### config.mk
export PLATFORM = asap7
export DESIGN_NAME = adc_scan_sequencer
export DESIGN_NICKNAME = d
export VERILOG_FILES = /design/src/rtl/adc_seq_pkg.sv /design/src/rtl/adc_seq_accum.sv /design/src/rtl/adc_scan_sequencer.sv
export SDC_FILE = /design/constraint.sdc
export NUM_CORES = 1
export LEC_CHECK = 0
export ABC_AREA = 1
export BUFFER_PORTS_ARGS = -buffer_cell BUFx2_ASAP7_75t_R
export CAP_MARGIN = 10
export CORE_MARGIN = 1
export CORE_UTILIZATION = 62
export CORNER = BC
export DETAILED_ROUTE_END_ITERATION = 10
export PLACE_DENSITY = 0.93
export SYNTH_ARGS = -nofsm -noshare
export SYNTH_HDL_FRONTEND = slang
export SYNTH_HIERARCHICAL = 1
export SYNTH_MINIMUM_KEEP_SIZE = 0
export SYNTH_SLANG_ARGS = --single-unit
### constraint.sdc
# times in ps, capacitances in fF
create_clock -name clk -period 365 [get_ports clk]
set_input_delay 36.5 -clock clk [delete_from_list [all_inputs] [get_ports clk]]
set_output_delay 36.5 -clock clk [all_outputs]
set_load 0.5 [all_outputs]
### src/rtl/adc_seq_pkg.sv
// rtl/adc_seq_pkg.sv - shared types, constants and helpers for the ADC scan sequencer
package adc_seq_pkg;

    localparam int NCH_DEFAULT = 8;
    localparam int SAMPLE_W    = 12;

    // Bit positions inside the 6-bit LTC2308 configuration word.
    localparam int CONF_SD      = 5;
    localparam int CONF_ADDR_HI = 4;
    localparam int CONF_ADDR_LO = 2;
    localparam int CONF_UNI     = 1;
    localparam int CONF_SLP     = 0;

    typedef enum logic [1:0] {
        ST_IDLE  = 2'd0,
        ST_PRIME = 2'd1,
        ST_SCAN  = 2'd2,
        ST_DRAIN = 2'd3
    } state_t;

    // LTC2308 single-ended address bits {O/S, S1, S0} for a channel number.
    function automatic logic [2:0] chan_addr(input logic [2:0] ch);
        return {ch[0], ch[2], ch[1]};
    endfunction

    // Lowest enabled channel at or above 'from'; bit 3 set means none found.
    function automatic logic [3:0] first_enabled(input logic [7:0] mask, input logic [3:0] from);
        logic [3:0] r;
        r = 4'b1000;
        for (int i = 7; i >= 0; i--) begin
            if (mask[i] && (4'(i) >= from)) begin
                r = {1'b0, 3'(i)};
            end
        end
        return r;
    endfunction

endpackage

### src/rtl/adc_seq_accum.sv
// rtl/adc_seq_accum.sv - per-channel sample accumulator with shift averaging
//   clk, reset : clock, async active-high reset
//   clear      : drop any partial sum (new scan)
//   take       : accept sample this cycle
//   sample     : 12-bit conversion result
//   ready      : pulse with the sample that completes a 2^AVG_LOG2 group
//   result     : averaged value, valid while ready is high
module adc_seq_accum
    import adc_seq_pkg::*;
#(
    parameter int AVG_LOG2 = 2
) (
    input  logic                clk,
    input  logic                reset,
    input  logic                clear,
    input  logic                take,
    input  logic [SAMPLE_W-1:0] sample,
    output logic                ready,
    output logic [SAMPLE_W-1:0] result
);

    localparam int AW = SAMPLE_W + AVG_LOG2;
    localparam int CW = (AVG_LOG2 == 0) ? 1 : AVG_LOG2;
    localparam logic [CW-1:0] CNT_LAST = CW'((1 << AVG_LOG2) - 1);

    logic [AW-1:0] acc;
    logic [AW-1:0] sum;
    logic [CW-1:0] cnt;
    logic          last;

    // The completing sample is folded in combinationally so the average is
    // available in the same cycle as the sample that finishes the group.
    assign sum    = acc + AW'(sample);
    assign last   = (cnt == CNT_LAST);
    assign ready  = take && last;
    assign result = SAMPLE_W'(sum >> AVG_LOG2);

    always_ff @(posedge clk or posedge reset) begin
        if (reset) begin
            acc <= '0;
            cnt <= '0;
        end else if (clear) begin
            acc <= '0;
            cnt <= '0;
        end else if (take) begin
            if (last) begin
                acc <= '0;
                cnt <= '0;
            end else begin
                acc <= sum;
                cnt <= cnt + 1'b1;
            end
        end
    end

endmodule

### src/rtl/adc_scan_sequencer.sv
// rtl/adc_scan_sequencer.sv - scans enabled ADC channels, averages and stores results
//   clk, reset                  : clock, async active-high reset
//   start, stop, continuous     : scan control pulses / mode
//   chan_mask, uni              : channel enables and unipolar select, latched per scan
//   conf                        : configuration word to the ADC SPI controller
//   sample_valid, sample_data   : results returned by the ADC controller (one frame late)
//   rd_en, rd_chan              : result read request
//   rd_data, rd_valid, rd_fresh : registered read response and new-since-last-read flag
//   busy, scan_done             : activity flag, end-of-scan pulse
module adc_scan_sequencer
    import adc_seq_pkg::*;
#(
    parameter int NCH      = NCH_DEFAULT,
    parameter int AVG_LOG2 = 2
) (
    input  logic                clk,
    input  logic                reset,
    input  logic                start,
    input  logic                stop,
    input  logic                continuous,
    input  logic [7:0]          chan_mask,
    input  logic                uni,
    output logic [5:0]          conf,
    input  logic                sample_valid,
    input  logic [SAMPLE_W-1:0] sample_data,
    input  logic                rd_en,
    input  logic [2:0]          rd_chan,
    output logic [SAMPLE_W-1:0] rd_data,
    output logic                rd_valid,
    output logic                rd_fresh,
    output logic                busy,
    output logic                scan_done
);

    localparam int CW = (AVG_LOG2 == 0) ? 1 : AVG_LOG2;
    localparam logic [CW-1:0] SLOT_LAST = CW'((1 << AVG_LOG2) - 1);
    localparam logic [7:0]    CH_OK     = 8'((1 << NCH) - 1);

    state_t              state, state_nx;
    logic [7:0]          mask_l;
    logic                uni_l, cont_l, stop_l;
    logic [2:0]          conf_ch, pend_ch;
    logic                pend_last;
    logic [CW-1:0]       slot_cnt;
    logic [SAMPLE_W-1:0] result_mem [NCH];
    logic [NCH-1:0]      fresh;

    logic                slot_pulse, slot_end, conf_last, scan_end, wrap;
    logic                start_ok, new_any, take, acc_ready;
    logic [3:0]          nxt_ch, new_first;
    logic [7:0]          new_mask;
    logic [SAMPLE_W-1:0] acc_res;

    // conf is held per slot for 2^AVG_LOG2 pulses; the prime pulse counts as
    // the first pulse of the first slot, its returned sample is just not used.
    assign slot_pulse = sample_valid && ((state == ST_PRIME) || (state == ST_SCAN));
    assign slot_end   = slot_pulse && (slot_cnt == SLOT_LAST);
    assign nxt_ch     = first_enabled(mask_l, {1'b0, conf_ch} + 4'd1);
    assign conf_last  = nxt_ch[3];
    assign new_mask   = chan_mask & CH_OK;
    assign new_first  = first_enabled(new_mask, 4'd0);
    assign new_any    = ~new_first[3];
    assign start_ok   = start && (state == ST_IDLE) && new_any;
    assign scan_end   = slot_end && conf_last;
    assign wrap       = scan_end && cont_l && !(stop_l || stop);
    assign take       = sample_valid && ((state == ST_SCAN) || (state == ST_DRAIN));

    adc_seq_accum #(.AVG_LOG2(AVG_LOG2)) u_accum (
        .clk    (clk),
        .reset  (reset),
        .clear  (start_ok),
        .take   (take),
        .sample (sample_data),
        .ready  (acc_ready),
        .result (acc_res)
    );

    always_ff @(posedge clk or posedge reset) begin
        if (reset) begin
            state <= ST_IDLE;
        end else begin
            state <= state_nx;
        end
    end

    always_comb begin
        state_nx = state;
        case (state)
            ST_IDLE:  if (start_ok) state_nx = ST_PRIME;
            ST_PRIME,
            ST_SCAN: begin
                if (scan_end) begin
                    state_nx = (wrap && new_any) ? ST_SCAN : ST_DRAIN;
                end else if (slot_pulse) begin
                    state_nx = ST_SCAN;
                end
            end
            ST_DRAIN: if (sample_valid) state_nx = ST_IDLE;
            default:  state_nx = ST_IDLE;
        endcase
    end

    always_comb begin
        busy = (state != ST_IDLE);
        conf = '0;
        conf[CONF_SD]                    = 1'b1;
        conf[CONF_ADDR_HI:CONF_ADDR_LO]  = chan_addr(conf_ch);
        conf[CONF_UNI]                   = uni_l;
        conf[CONF_SLP]                   = 1'b0;
    end

    always_ff @(posedge clk or posedge reset) begin
        if (reset) begin
            mask_l    <= '0;
            uni_l     <= 1'b0;
            cont_l    <= 1'b0;
            stop_l    <= 1'b0;
            conf_ch   <= '0;
            slot_cnt  <= '0;
            pend_ch   <= '0;
            pend_last <= 1'b0;
        end else if (start_ok) begin
            mask_l   <= new_mask;
            uni_l    <= uni;
            cont_l   <= continuous;
            stop_l   <= 1'b0;
            conf_ch  <= new_first[2:0];
            slot_cnt <= '0;
        end else begin
            if (stop && (state != ST_IDLE)) stop_l <= 1'b1;
            if ((state == ST_DRAIN) && sample_valid) stop_l <= 1'b0;
            if (slot_pulse) begin
                // The sample returned at the next pulse belongs to the channel
                // conf selects now; remember whether it closes the scan.
                pend_ch   <= conf_ch;
                pend_last <= conf_last;
                if (slot_end) begin
                    slot_cnt <= '0;
                    if (!conf_last) begin
                        conf_ch <= nxt_ch[2:0];
                    end else if (wrap && new_any) begin
                        mask_l  <= new_mask;
                        uni_l   <= uni;
                        conf_ch <= new_first[2:0];
                    end
                end else begin
                    slot_cnt <= slot_cnt + 1'b1;
                end
            end
        end
    end

    // Results and read port. A read colliding with a write returns the old
    // value; the write's fresh set takes priority over the read's clear.
    always_ff @(posedge clk or posedge reset) begin
        if (reset) begin
            for (int i = 0; i < NCH; i++) result_mem[i] <= '0;
            fresh     <= '0;
            rd_data   <= '0;
            rd_valid  <= 1'b0;
            rd_fresh  <= 1'b0;
            scan_done <= 1'b0;
        end else begin
            rd_valid  <= rd_en;
            scan_done <= acc_ready && pend_last;
            if (rd_en) begin
                rd_data        <= result_mem[rd_chan];
                rd_fresh       <= fresh[rd_chan];
                fresh[rd_chan] <= 1'b0;
            end
            if (acc_ready) begin
                result_mem[pend_ch] <= acc_res;
                fresh[pend_ch]      <= 1'b1;
            end
        end
    end

endmodule

# Yosys cells after proc, flatten, opt, wreduce, memory -nomap -nowiden
# Index checks and enable logic that the tools add are counted.
# totals
reg_bits	157
latchBits	0
mem_bits_rw	0
mem_bits_ro	0
input_bits	31
out_inout_bits	22
elab_cells	163
n_memories	0
# op_classes
addsub	4
mul	0
n_div	0
n_lt_le_gt_ge	15
eq_ne	9
shifts	0
muxes	63
bitwise_logic	7
n_reduce_logical	41
# ops
operator	n
$bwmux W96	1
$mux W4	16
$mux W8	7
$mux W14	3
$bmux W12 S3	1
$demux W12 S3	1
$mux W12	3
$logic_and A1 B1 Y1	24
$mux W2	10
$ge A3 B4 Y1 const A	4
$mux W3	5
$add A14 B12 Y14	1
$mux W1	12
$reduce_bool A2 Y1	6
$and A8 B8 Y8	1
$eq A2 B2 Y1 const B	4
$ge A1 B4 Y1 const A	2
$ge A2 B4 Y1 const A	2
$ge A4 B4 Y1 const B	2
$lt A3 B4 Y1 const B	2
$not A3 Y4	2
$not A8 Y8	1
$or A8 B8 Y8	1
$demux W1 S3	2
other kinds (19)	26

# Longest topological paths before layout
# Gate-level depths: netlist (run 1).
# logic_depth
depth_word	20
ltp_mapped	13

# By module
# The synthesis (run 1) kept the hierarchy.
# by_module_without_submodules
module	n_inst	cells_each	area_each_um2	seq_area_each_um2
adc_scan_sequencer	1	791	108.242	53.071
adc_seq_accum	1	206	24.494	6.065

# Worst setup path after synthesis (run 1)
# OpenSTA, ideal clock, no wires.
# synth_path
kind	register to register
start	reg u_accum.acc[6]
end	reg result_mem[6] (netlist name)
setup_time_ps	5.4
arrival_ps	226.9
required_ps	359.6
path_slack_ps	132.7
stages_incl_launch_ff	11
cell_sequence	DFFASRHQNx1 XOR2x2 INVx2 NAND2x2 NOR2x1 AO21x1 XOR2x2 INVx1 INVx1 NOR2x1 AO21x1
# synth_via
elab_chain_len	2
# synth_lines
item	line	source
from (decl)	adc_seq_accum.sv:26	logic [AW-1:0] acc;
from (signal assigned)	adc_seq_accum.sv:50	acc <= sum;
$add A14 B12 Y14	adc_seq_accum.sv:33	assign sum = acc + AW'(sample);
via acc_res[6]	adc_scan_sequencer.sv:52	logic [SAMPLE_W-1:0] acc_res;
$bwmux W96	adc_scan_sequencer.sv:172	result_mem[pend_ch] <= acc_res;
to (signal, indexed assignment)	adc_scan_sequencer.sv:172	
to (decl)	adc_scan_sequencer.sv:45	logic [SAMPLE_W-1:0] result_mem [NCH];
# The timed path passes the listed nets, and every way through them passes these cells.
# A chain may end at the register's enable or synchronous reset.

# Worst setup path in the final report (run 1)
# layout_path
start	reg state[1]
end	reg result_mem[10] (netlist name)
# layout_via
elab_chain_len	4
# layout_lines
item	line	source
from (decl)	adc_scan_sequencer.sv:39	state_t state, state_nx;
from (signal assigned)	adc_scan_sequencer.sv:82	state <= state_nx;
$eq A2 B2 Y1	adc_scan_sequencer.sv:66	assign take = sample_valid && ((state == ST_SCAN) || (state == ST_DRAIN));
$logic_or A1 B1 Y1 (*)	adc_scan_sequencer.sv:66	
$logic_and A1 B1 Y1 (*)	adc_scan_sequencer.sv:66	
via take	adc_scan_sequencer.sv:49	logic start_ok, new_any, take, acc_ready;
$logic_and A1 B1 Y1 (*)	adc_seq_accum.sv:35	assign ready = take && last;
via acc_ready	adc_scan_sequencer.sv:49	
# The timed path passes the listed nets; every way through them passes the cells marked *.

==> metrics.txt, run 1 <==
vias in the first global route 8175; Peak VDD IR 6060 uV; Worst-Margin Slew 185 ps; chip width 16.6 um; # setup viols final 0; wire per inst 1.80 um; Area growth syn-to-layout 12.8%; # port buffers 50; Max Cap Viol 0; vias 8795; WL M4 323 um; drc violations 0; DRT iter0 DRCs 174; M2 WL 802 um; post-route minimum period 278 ps; WL M3 1.23 mm; CTS tree built; Achievable Freq 3.59 GHz; Clock Sinks 156; diode count 0; outcome completed; CTS Hold Bufs 16; Global Route Usage Sum 10.7%; HPWL after DPL 1.65 mm; CTS clk-pin slew, worst paths 13 ps; power share of the clock group 20.5%; max layer used M5; Yosys cell types 38; first-pass GRT wire length 3.92 mm; Initial Utilization 63.6%; Synth Flop Type DFFASRHQNx1; Routed Antenna Nets 0; Yosys reg bits 156; Top Ports 53; syn_area_per_cell 0.133 um2; startpoint types register; commonest non-fill, non-tap cell in the layout INVx1; Hold WC Path Type in2async; row count 53; CTS buffer count 17; CP Data Arrival Time 334 ps; Skew-Pair Late Insertion Delay 63 ps; synthesized cell area 133 um2; Placed Cells 1273; most frequent CP cell NOR2x1; Final Cycle Share 76.3%; total routed wirelength 2.38 mm; Final Slew Violations 0; Hold Vio Cnt, Final 0; Leakage 68.0 nW; clock skew 4.49 ps; core area 209 um2; largest net degree at the start of global routing 103; Internal 0.00159 W; delay-heaviest family, CP simple AND/OR/NAND/NOR gates; # resized after CTS 0; synth warn 33; CP Data Required Time 421 ps; sw power 0.00125 W; Crit path largest cell delay 76 ps; Post-CTS Setup Inserts 0; commonest cells after routing, fill and taps aside 200 x INVx1, 161 x NOR2x1, 157 x TIEHIx1; hold_ws 1.41 ps; power density cells 19000 nW/um2; Buffers & Inverters on Critical Path 2; placer congestion estimate 0.562; total power 0.00284 W; kind of critical path reg2reg; sequential power share 32.9%; Max Fanout on Critical Path 25; Final Instance Count excl. Fillers 1321; kind of end point of the critical path register; Die Height 16.6 um; setup_tns 0 ps; grt total ovfl 0; Die Area 277 um2; relative slew slack 42.3%; sequential share of the synthesized area 44.6%; DR pass1 iterations 4; vias per inst 6.66; H-tree depth 4; Setup WS pre-CTS 97.7 ps; CP cell instances NOR2x1, INVx1, NOR2x1, INVx1, NOR2x1, NAND2x1, NOR2x1, AO21x1; ys async rst share 100%; cell count after synthesis 997; Sw Ratio 44.1%; Root Driver BUFx4; RSZ-0062 raised after global routing no; Gate power share 46.5%; Nets 1233; share of cells above drive strength 1 14.5%; Crit-path slowest cell NAND2x1; final worst slack 86.5 ps; clock buffer depth 2
-- metal layers --
metal | vias up | track usage, %
M7 | - | 0
M6 | 0 | 0
M5 | 0 | 1.72
M4 | 41 | 2.62
M3 | 633 | 22.3
M2 | 4758 | 25.9
M1 | 3363 | -
-- synth_stat cells (7+ instances only) --
library cell / number / area, um2
DFFASRHQNx1: 156 / 59.1
AND2x2: 8 / 0.700
INVx1: 201 / 8.79
XNOR2x2: 7 / 1.12
NOR2x1: 161 / 14.1
OAI22x1: 14 / 2.04
AO22x1: 26 / 3.41
OAI21x1: 45 / 5.25
NAND2x1: 73 / 6.39
AOI211x1: 13 / 2.27
BUFx2: 32 / 2.33
NAND2x2: 13 / 1.90
AOI21x1: 24 / 2.80
XOR2x2: 14 / 2.25
NOR2x2: 8 / 1.17
AO21x1: 152 / 13.3
-- flip-flops by register name, indices dropped and copies added (netlist names), 2 cells and up --
signal,cells
slot_cnt,2
result_mem,96
u_accum/acc,14
state,2
pend_ch,3
u_accum/cnt,2
rd_data,12
fresh,8
mask_l,7
conf_ch,3
-- worst register-to-register path, stage by stage, from the launching register on --
cell and delay, ps:
DFFASRHQNx1 59, NOR2x1 20, INVx1 15, NOR2x1 16, INVx1 14, NOR2x1 20, NAND2x1 76, NOR2x1 33
AO21x1 19
-- cells by family after synthesis --
kind of cell | share of synthesized area (%)
AOI/OAI and AO/OA | 23.0
and+or+nand+nor | 19.9
buffers and inverters | 9.63
DFF | 44.6
xor gates and xnor gates | 2.80
other | 0.0989
-- power groups by stage --
stage	registers, W	clock network, W	logic [W]
global route	0.000945	0.000606	0.00138
finish	0.000934	0.000583	0.00132
global placement	0.000941	0	0.00129
floorplan	0.000920	0	0.00120
detailed placement	0.000946	0	0.00131
CTS	0.000936	0.000584	0.00132
-- worst paths after layout --
| path | from | to | slack (ps) | cells after the start |
|---|---|---|---|---|
| max | state[1]$_DFFE_PP0P_ | result_mem[10]$_DFFE_PP0P_ | 87 | 8 |
| max reg2reg | state[1]$_DFFE_PP0P_ | result_mem[10]$_DFFE_PP0P_ | 87 | 8 |
| min | reset | result_mem[94]$_DFFE_PP0P_ | 1 | 3 |
| min reg2reg | mask_l[3]$_DFFE_PP0P_ | mask_l[3]$_DFFE_PP0P_ | 38 | 1 |
| max in group asynchronous | reset | result_mem[90]$_DFFE_PP0P_ | 256 | 4 |
| min in group clk | chan_mask[5] | mask_l[5]$_DFFE_PP0P_ | 4 | 4 |
-- area by class of cell --
type | count | area, um2
multi-input combinational | 591 | 60.7
clock inverter | 13 | 1.66
tie | 158 | 6.91
timing repair buffer | 69 | 5.13
fill | 1007 | 58.9
tap | 106 | 3.09
clock buffer | 19 | 3.67
sequential | 156 | 59.1
inverter | 209 | 9.46
-- per-stage QoR --
step / utilization (%) / instance area (um2)
floorplan: - / 140
global placement: 68.7 / 143
detailed placement: 68.7 / 143
CTS: 71.8 / 150
global route: 71.8 / 150
finish: 71.8 / 150
Note: power is estimated with default switching activity, not from simulation.
==> run 2: changes to the inputs <==
- CORE_UTILIZATION: 62 -> 56
- PLACE_DENSITY: 0.93 -> 0.89
- clock period: 365 -> 250 ps (I/O delays scaled with it)
==> metrics.txt, run 2 (synthesis gave the netlist of run 1 again) <==
outcome completed (unchanged); largest net degree at the start of global routing 53 (was 103); # port buffers 50 (unchanged); HPWL after DPL 1.72 mm (was 1.65 mm); diode count 0 (unchanged); Die Height 17.4 um (was 16.6 um); WHS Endpoint stop_l$_DFFE_PP0P_; Achievable Freq 4.18 GHz (was 3.59 GHz); Finished Core Util 66.2% (was 71.8%); top flop regs result_mem: 96 flops, u_accum/acc: 14 flops, rd_data: 12 flops (unchanged); Skew-Pair Late Insertion Delay 63 ps (about the same); # setup viols final 0 (unchanged); Post-CTS Setup Inserts 0 (unchanged); placer congestion estimate 0.545 (was 0.562); first-pass GRT wire length 4.14 mm (was 3.92 mm); kind of critical path reg2reg (unchanged); commonest non-fill, non-tap cell in the layout INVx1 (unchanged); Hold Vio Cnt, Final 0 (unchanged); Top Ports 53 (unchanged); CTS buffer count 17 (unchanged); Nets 1269 (was 1233); reg2reg end result_mem[18]$_DFFE_PP0P_ (was result_mem[10]$_DFFE_PP0P_); Leakage 72.4 nW (was 68.0 nW); clock skew 4.22 ps (was 4.49 ps); CTS tree built (unchanged); DRT iter0 DRCs 202 (was 174); Max Fanout on Critical Path 8 (was 25); CTS clk-pin slew, worst paths 12 ps (was 13 ps); Crit path largest cell delay 55 ps (was 76 ps); chip width 17.4 um (was 16.6 um); row count 56 (was 53); power density cells 27900 nW/um2 (was 19000 nW/um2); core area 232 um2 (was 209 um2); HP Start sample_valid; drc violations 0 (unchanged); Initial Utilization 57.2% (was 63.6%); share of cells above drive strength 1 17.5% (was 14.5%); Final Slew Violations 0 (unchanged); Area growth syn-to-layout 15.6% (was 12.8%); CP Data Required Time 307 ps (was 421 ps); post-route minimum period 239 ps (was 278 ps); Hold WC Path Type in2reg (was in2async); startpoint types register (unchanged); vias per inst 6.64 (was 6.66); total power 0.00428 W (was 0.00284 W); Worst R2R Start u_accum/acc[1]$_DFFE_PP0P_ (was state[1]$_DFFE_PP0P_); Crit-path slowest cell DFFASRHQNx1 (was NAND2x1); Clock Sinks 156 (unchanged); CP cell instances INVx2, NAND2x1, OAI21x1, NAND2x2, NAND2x2, AO21x1, XOR2x2, INVx1, INVx2, NOR2x1, AO21x1 (was NOR2x1, INVx1, NOR2x1, INVx1, NOR2x1, NAND2x1, NOR2x1, AO21x1); Die Area 303 um2 (was 277 um2); vias 9045 (was 8795); Peak VDD IR 9590 uV (was 6060 uV); hold path cells 4; wire per inst 1.85 um (was 1.80 um); max reg flops 96 (unchanged); grt total ovfl 0 (unchanged); Max Cap Viol 0 (unchanged); total routed wirelength 2.52 mm (was 2.38 mm); DR pass1 iterations 4 (unchanged); clock buffer depth 2 (unchanged); largest reg by FF count result_mem (unchanged); worst reg-to-reg path cell count 11 (was 8); vias in the first global route 8571 (was 8175); kind of end point of the critical path register (unchanged); Worst-Margin Slew 114 ps (was 185 ps); Final Cycle Share 95.7% (was 76.3%); Root Driver BUFx4 (unchanged); H-tree depth 4 (unchanged); Routed Antenna Nets 0 (unchanged); relative slew slack 64.2% (was 42.3%); RSZ-0062 raised after global routing no (unchanged); setup_tns 0 ps (unchanged); internal reg-to-reg setup slack 11 ps (was 87 ps); commonest cells after routing, fill and taps aside 193 x INVx1, 161 x NOR2x1, 157 x TIEHIx1 (was 200 x INVx1, 161 x NOR2x1, 157 x TIEHIx1); CP Data Arrival Time 296 ps (was 334 ps); Global Route Usage Sum 10.5% (was 10.7%)
-- run 2: cell count changes in the layout (fill, tap and decap cells not counted) --
cell	delta
BUFx3	+12
BUFx8	+4
BUFx6f	+6
BUFx12	+2
INVx1	-7
INVx5	-3
CKINVDCx5p33	-2
INVx2	+7
BUFx2	+19
INVx3	-1
INVx4	-1
-- run 2: worst max-delay path: cells and delay by family (launching register included) --
kind	cells	cell delay (ps)
AND/OR/NAND/NOR	4	57
flip-flops	1	55
AO/OA/AOI/OAI	3	52
buffers and inverters	3	41
XOR/XNOR	1	26
-- run 2: layout make-up --
| cell class | count | area, um2 |
|---|---|---|
| timing repair buffer | 105 | 8.37 |
| tap | 112 | 3.27 |
| multi-input combinational | 591 | 60.7 |
| clock buffer | 26 | 4.91 |
| tie | 158 | 6.91 |
| sequential | 156 | 59.1 |
| inverter | 209 | 9.56 |
| fill | 1112 | 78.5 |
| clock inverter | 6 | 0.554 |
-- run 2: timing repair --
action                                 4_1_cts  5_1_grt
endpoints found under the hold margin       82        1
setup endpoints to repair                    9       18
gates resized for setup                      2        5
hold buffers                                33        1
-- run 2: metal layers --
metal | GRT usage (%) | up-vias | wire length, um
M6 | 0 | 0 | 0
M5 | 1.62 | 0 | 29
M4 | 2.83 | 43 | 333
M2 | 24.5 | 4962 | 828
M3 | 22.3 | 606 | 1320
M1 | - | 3434 | -
M7 | 0 | - | 0
-- run 2: metrics by stage --
step / cell area [um2] / hold slack [ps] / cells / setup slack (ps)
6_report: 153 / 1.84 / 1363 / 10.7
5_1_grt: 153 / 0.324 / 1363 / 3.20
4_1_cts: 153 / 0.315 / 1362 / 3.13
3_5_place_dp: 145 / 36.5 / 1297 / 3.91
3_3_place_gp: 145 / 36.2 / 1297 / 7.64
2_1_floorplan: 140 / 15.0 / 1152 / 17.7
-- run 2: worst max-delay path by stage --
stage / cells after the start / from / slack [ps] / end
floorplan: 10 / u_accum/acc[6]$_DFFE_PP0P_ / 18 / result_mem[6]$_DFFE_PP0P_
global placement: 11 / u_accum/acc[1]$_DFFE_PP0P_ / 8 / result_mem[30]$_DFFE_PP0P_
detailed placement: 11 / u_accum/acc[1]$_DFFE_PP0P_ / 4 / result_mem[30]$_DFFE_PP0P_
CTS: 11 / u_accum/acc[5]$_DFFE_PP0P_ / 3 / result_mem[23]$_DFFE_PP0P_
global route: 11 / u_accum/acc[1]$_DFFE_PP0P_ / 3 / result_mem[30]$_DFFE_PP0P_
finish: 11 / u_accum/acc[1]$_DFFE_PP0P_ / 11 / result_mem[18]$_DFFE_PP0P_
-- run 2: where the power goes --
part	internal, W	total, W	switching, W
Clock	0.000555	0.000928	0.000373
Sequential	0.00117	0.00135	0.000180
Combinational	0.000747	0.00201	0.00126
Total	0.00247	0.00428	0.00182
==> run 3: changes to the inputs <==
- RECOVER_POWER: default -> 100
==> metrics.txt, run 3 (synthesis gave the netlist of run 1 again) <==
Post-CTS Setup Inserts 0 (unchanged); Peak VDD IR 9600 uV (was 9590 uV); CTS tree built (unchanged); clock skew 4.09 ps (was 4.22 ps); Achievable Freq 4.14 GHz (was 4.18 GHz); Routed Antenna Nets 0 (unchanged); Final Slew Violations 0 (unchanged); CP Data Arrival Time 298 ps (was 296 ps); vias in the first global route 8571 (unchanged); CTS buffer count 17 (unchanged); Die Height 17.4 um (unchanged); vias per inst 6.61 (was 6.64); Nets 1269 (unchanged); largest net degree at the start of global routing 53 (unchanged); M2 WL 820 um (was 828 um); top flop regs result_mem: 96 flops, u_accum/acc: 14 flops, rd_data: 12 flops (unchanged); share of cells above drive strength 1 17.0% (was 17.5%); Skew-Pair Late Insertion Delay 63 ps (about the same); diode count 0 (unchanged); power density cells 27900 nW/um2 (about the same); setup_tns 0 ps (unchanged); # setup viols final 0 (unchanged); row count 56 (unchanged); Area growth syn-to-layout 15.2% (was 15.6%); # port buffers 50 (unchanged); Max Fanout on Critical Path 8 (unchanged); DR pass1 iterations 4 (unchanged); outcome completed (unchanged); WL M3 1.33 mm (was 1.32 mm); multi-input gate area in the final layout 60.5 um2 (was 60.7 um2); CP cell instances INVx2, NAND2x1, OAI21x1, NAND2x2, NAND2x2, AO21x1, XOR2x2, INVx1, INVx2, NOR2x1, AO21x1 (unchanged); RSZ-0062 raised after global routing no (unchanged); CTS clk-pin slew, worst paths 13 ps (was 12 ps); final worst slack 8.50 ps (was 10.7 ps); Crit-path slowest cell DFFASRHQNx1 (unchanged); largest reg by FF count result_mem (unchanged); core area 232 um2 (unchanged); max reg flops 96 (unchanged); Hold WC Path Type in2reg (unchanged); Top Ports 53 (unchanged); vias 9010 (was 9045); startpoint types register (unchanged); commonest cells after routing, fill and taps aside 194 x INVx1, 163 x NOR2x1, 157 x TIEHIx1 (was 193 x INVx1, 161 x NOR2x1, 157 x TIEHIx1); kind of end point of the critical path register (unchanged); Worst-Margin Slew 275 ps (was 114 ps); drc violations 0 (unchanged); Hold Vio Cnt, Final 0 (unchanged); Root Driver BUFx4 (unchanged); grt total ovfl 0 (unchanged); clock buffer depth 2 (unchanged); WL M4 336 um (was 333 um); placer congestion estimate 0.545 (unchanged); post-route minimum period 241 ps (was 239 ps); wire per inst 1.84 um (was 1.85 um); Crit path largest cell delay 55 ps (about the same); CP Data Required Time 307 ps (about the same); Initial Utilization 57.2% (unchanged); chip width 17.4 um (unchanged); Leakage 71.8 nW (was 72.4 nW); Die Area 303 um2 (unchanged); DRT iter0 DRCs 201 (was 202); relative slew slack 14.1% (was 64.2%); first-pass GRT wire length 4.14 mm (unchanged); Max Cap Viol 0 (unchanged); Global Route Usage Sum 10.5% (unchanged); Buffers & Inverters on Critical Path 3 (unchanged); kind of critical path reg2reg (unchanged); # fillers 1123 (was 1112); Clock Sinks 156 (unchanged); delay-heaviest family, CP simple AND/OR/NAND/NOR gates (unchanged); total routed wirelength 2.51 mm (was 2.52 mm); HPWL after DPL 1.72 mm (unchanged); Setup WS pre-CTS 3.91 ps (unchanged); Final Cycle Share 96.6% (was 95.7%); storage element area 59.1 um2 (unchanged); commonest non-fill, non-tap cell in the layout INVx1 (unchanged); H-tree depth 4 (unchanged)
==> run 3: tightest hold or removal path: cells and delay by family <==
family	cells	cell delay, ps
buf+inv	3	30
compound gates	1	21
==> run 3: metrics by stage <==
stage	instances	hold WS (ps)	util (%)	power (W)	cell area, um2
2_1_floorplan	1152	15.0	-	0.00310	140
3_3_place_gp	1297	36.2	62.7	0.00330	145
3_5_place_dp	1297	36.5	62.7	0.00333	145
4_1_cts	1362	0.315	66.1	0.00428	153
5_1_grt	1363	0.324	66.0	0.00441	153
6_report	1363	1.51	66.0	0.00427	153
==> run 3: repair_timing <==
action / 4_1_cts / 5_1_grt
pin swaps: 0 / 0
hold buffers: 33 / 1
endpoints found under the setup margin: 9 / 18
resized for setup: 2 / 5
endpoints found under the hold margin: 82 / 1
cloned: 0 / 0
==> run 3: final cells by class <==
cell class / instances / area share [%]
flip-flops and latches: 156 / 38.7
clock inverters: 6 / 0.362
repair buffers: 105 / 5.33
tie cells: 158 / 4.52
multi-input cells: 591 / 39.5
clock buffers: 26 / 3.21
inverters: 209 / 6.23
well taps: 112 / 2.14
==> run 3: path summary, 6_finish.rpt <==
| path | cells after the start | slack, ps | endpoint | startpoint |
|---|---|---|---|---|
| setup / recovery | 11 | 9 | result_mem[66]$_DFFE_PP0P_ | u_accum/acc[1]$_DFFE_PP0P_ |
| hold / removal | 4 | 2 | stop_l$_DFFE_PP0P_ | sample_valid |
| setup reg to reg | 11 | 9 | result_mem[66]$_DFFE_PP0P_ | u_accum/acc[1]$_DFFE_PP0P_ |
| hold reg to reg | 1 | 38 | mask_l[3]$_DFFE_PP0P_ | mask_l[3]$_DFFE_PP0P_ |
| max in group asynchronous | 6 | 18 | result_mem[13]$_DFFE_PP0P_ | reset |
| min in group asynchronous | 4 | 11 | u_accum/acc[11]$_DFFE_PP0P_ | reset |
==> run 3: power breakdown <==
part | switching (W) | internal [W] | leakage, nW | total, W
Clock | 0.000373 | 0.000555 | 5.01 | 0.000928
Sequential | 0.000180 | 0.00117 | 16.5 | 0.00135
Combinational | 0.00126 | 0.000737 | 50.3 | 0.00199
==> run 3: layer usage <==
layer / track usage (%) / share of wire, %
M6: 0 / 0
M3: 22.3 / 53
M4: 2.83 / 13
M7: 0 / 0
M2: 24.5 / 33
M5: 1.62 / 1.2
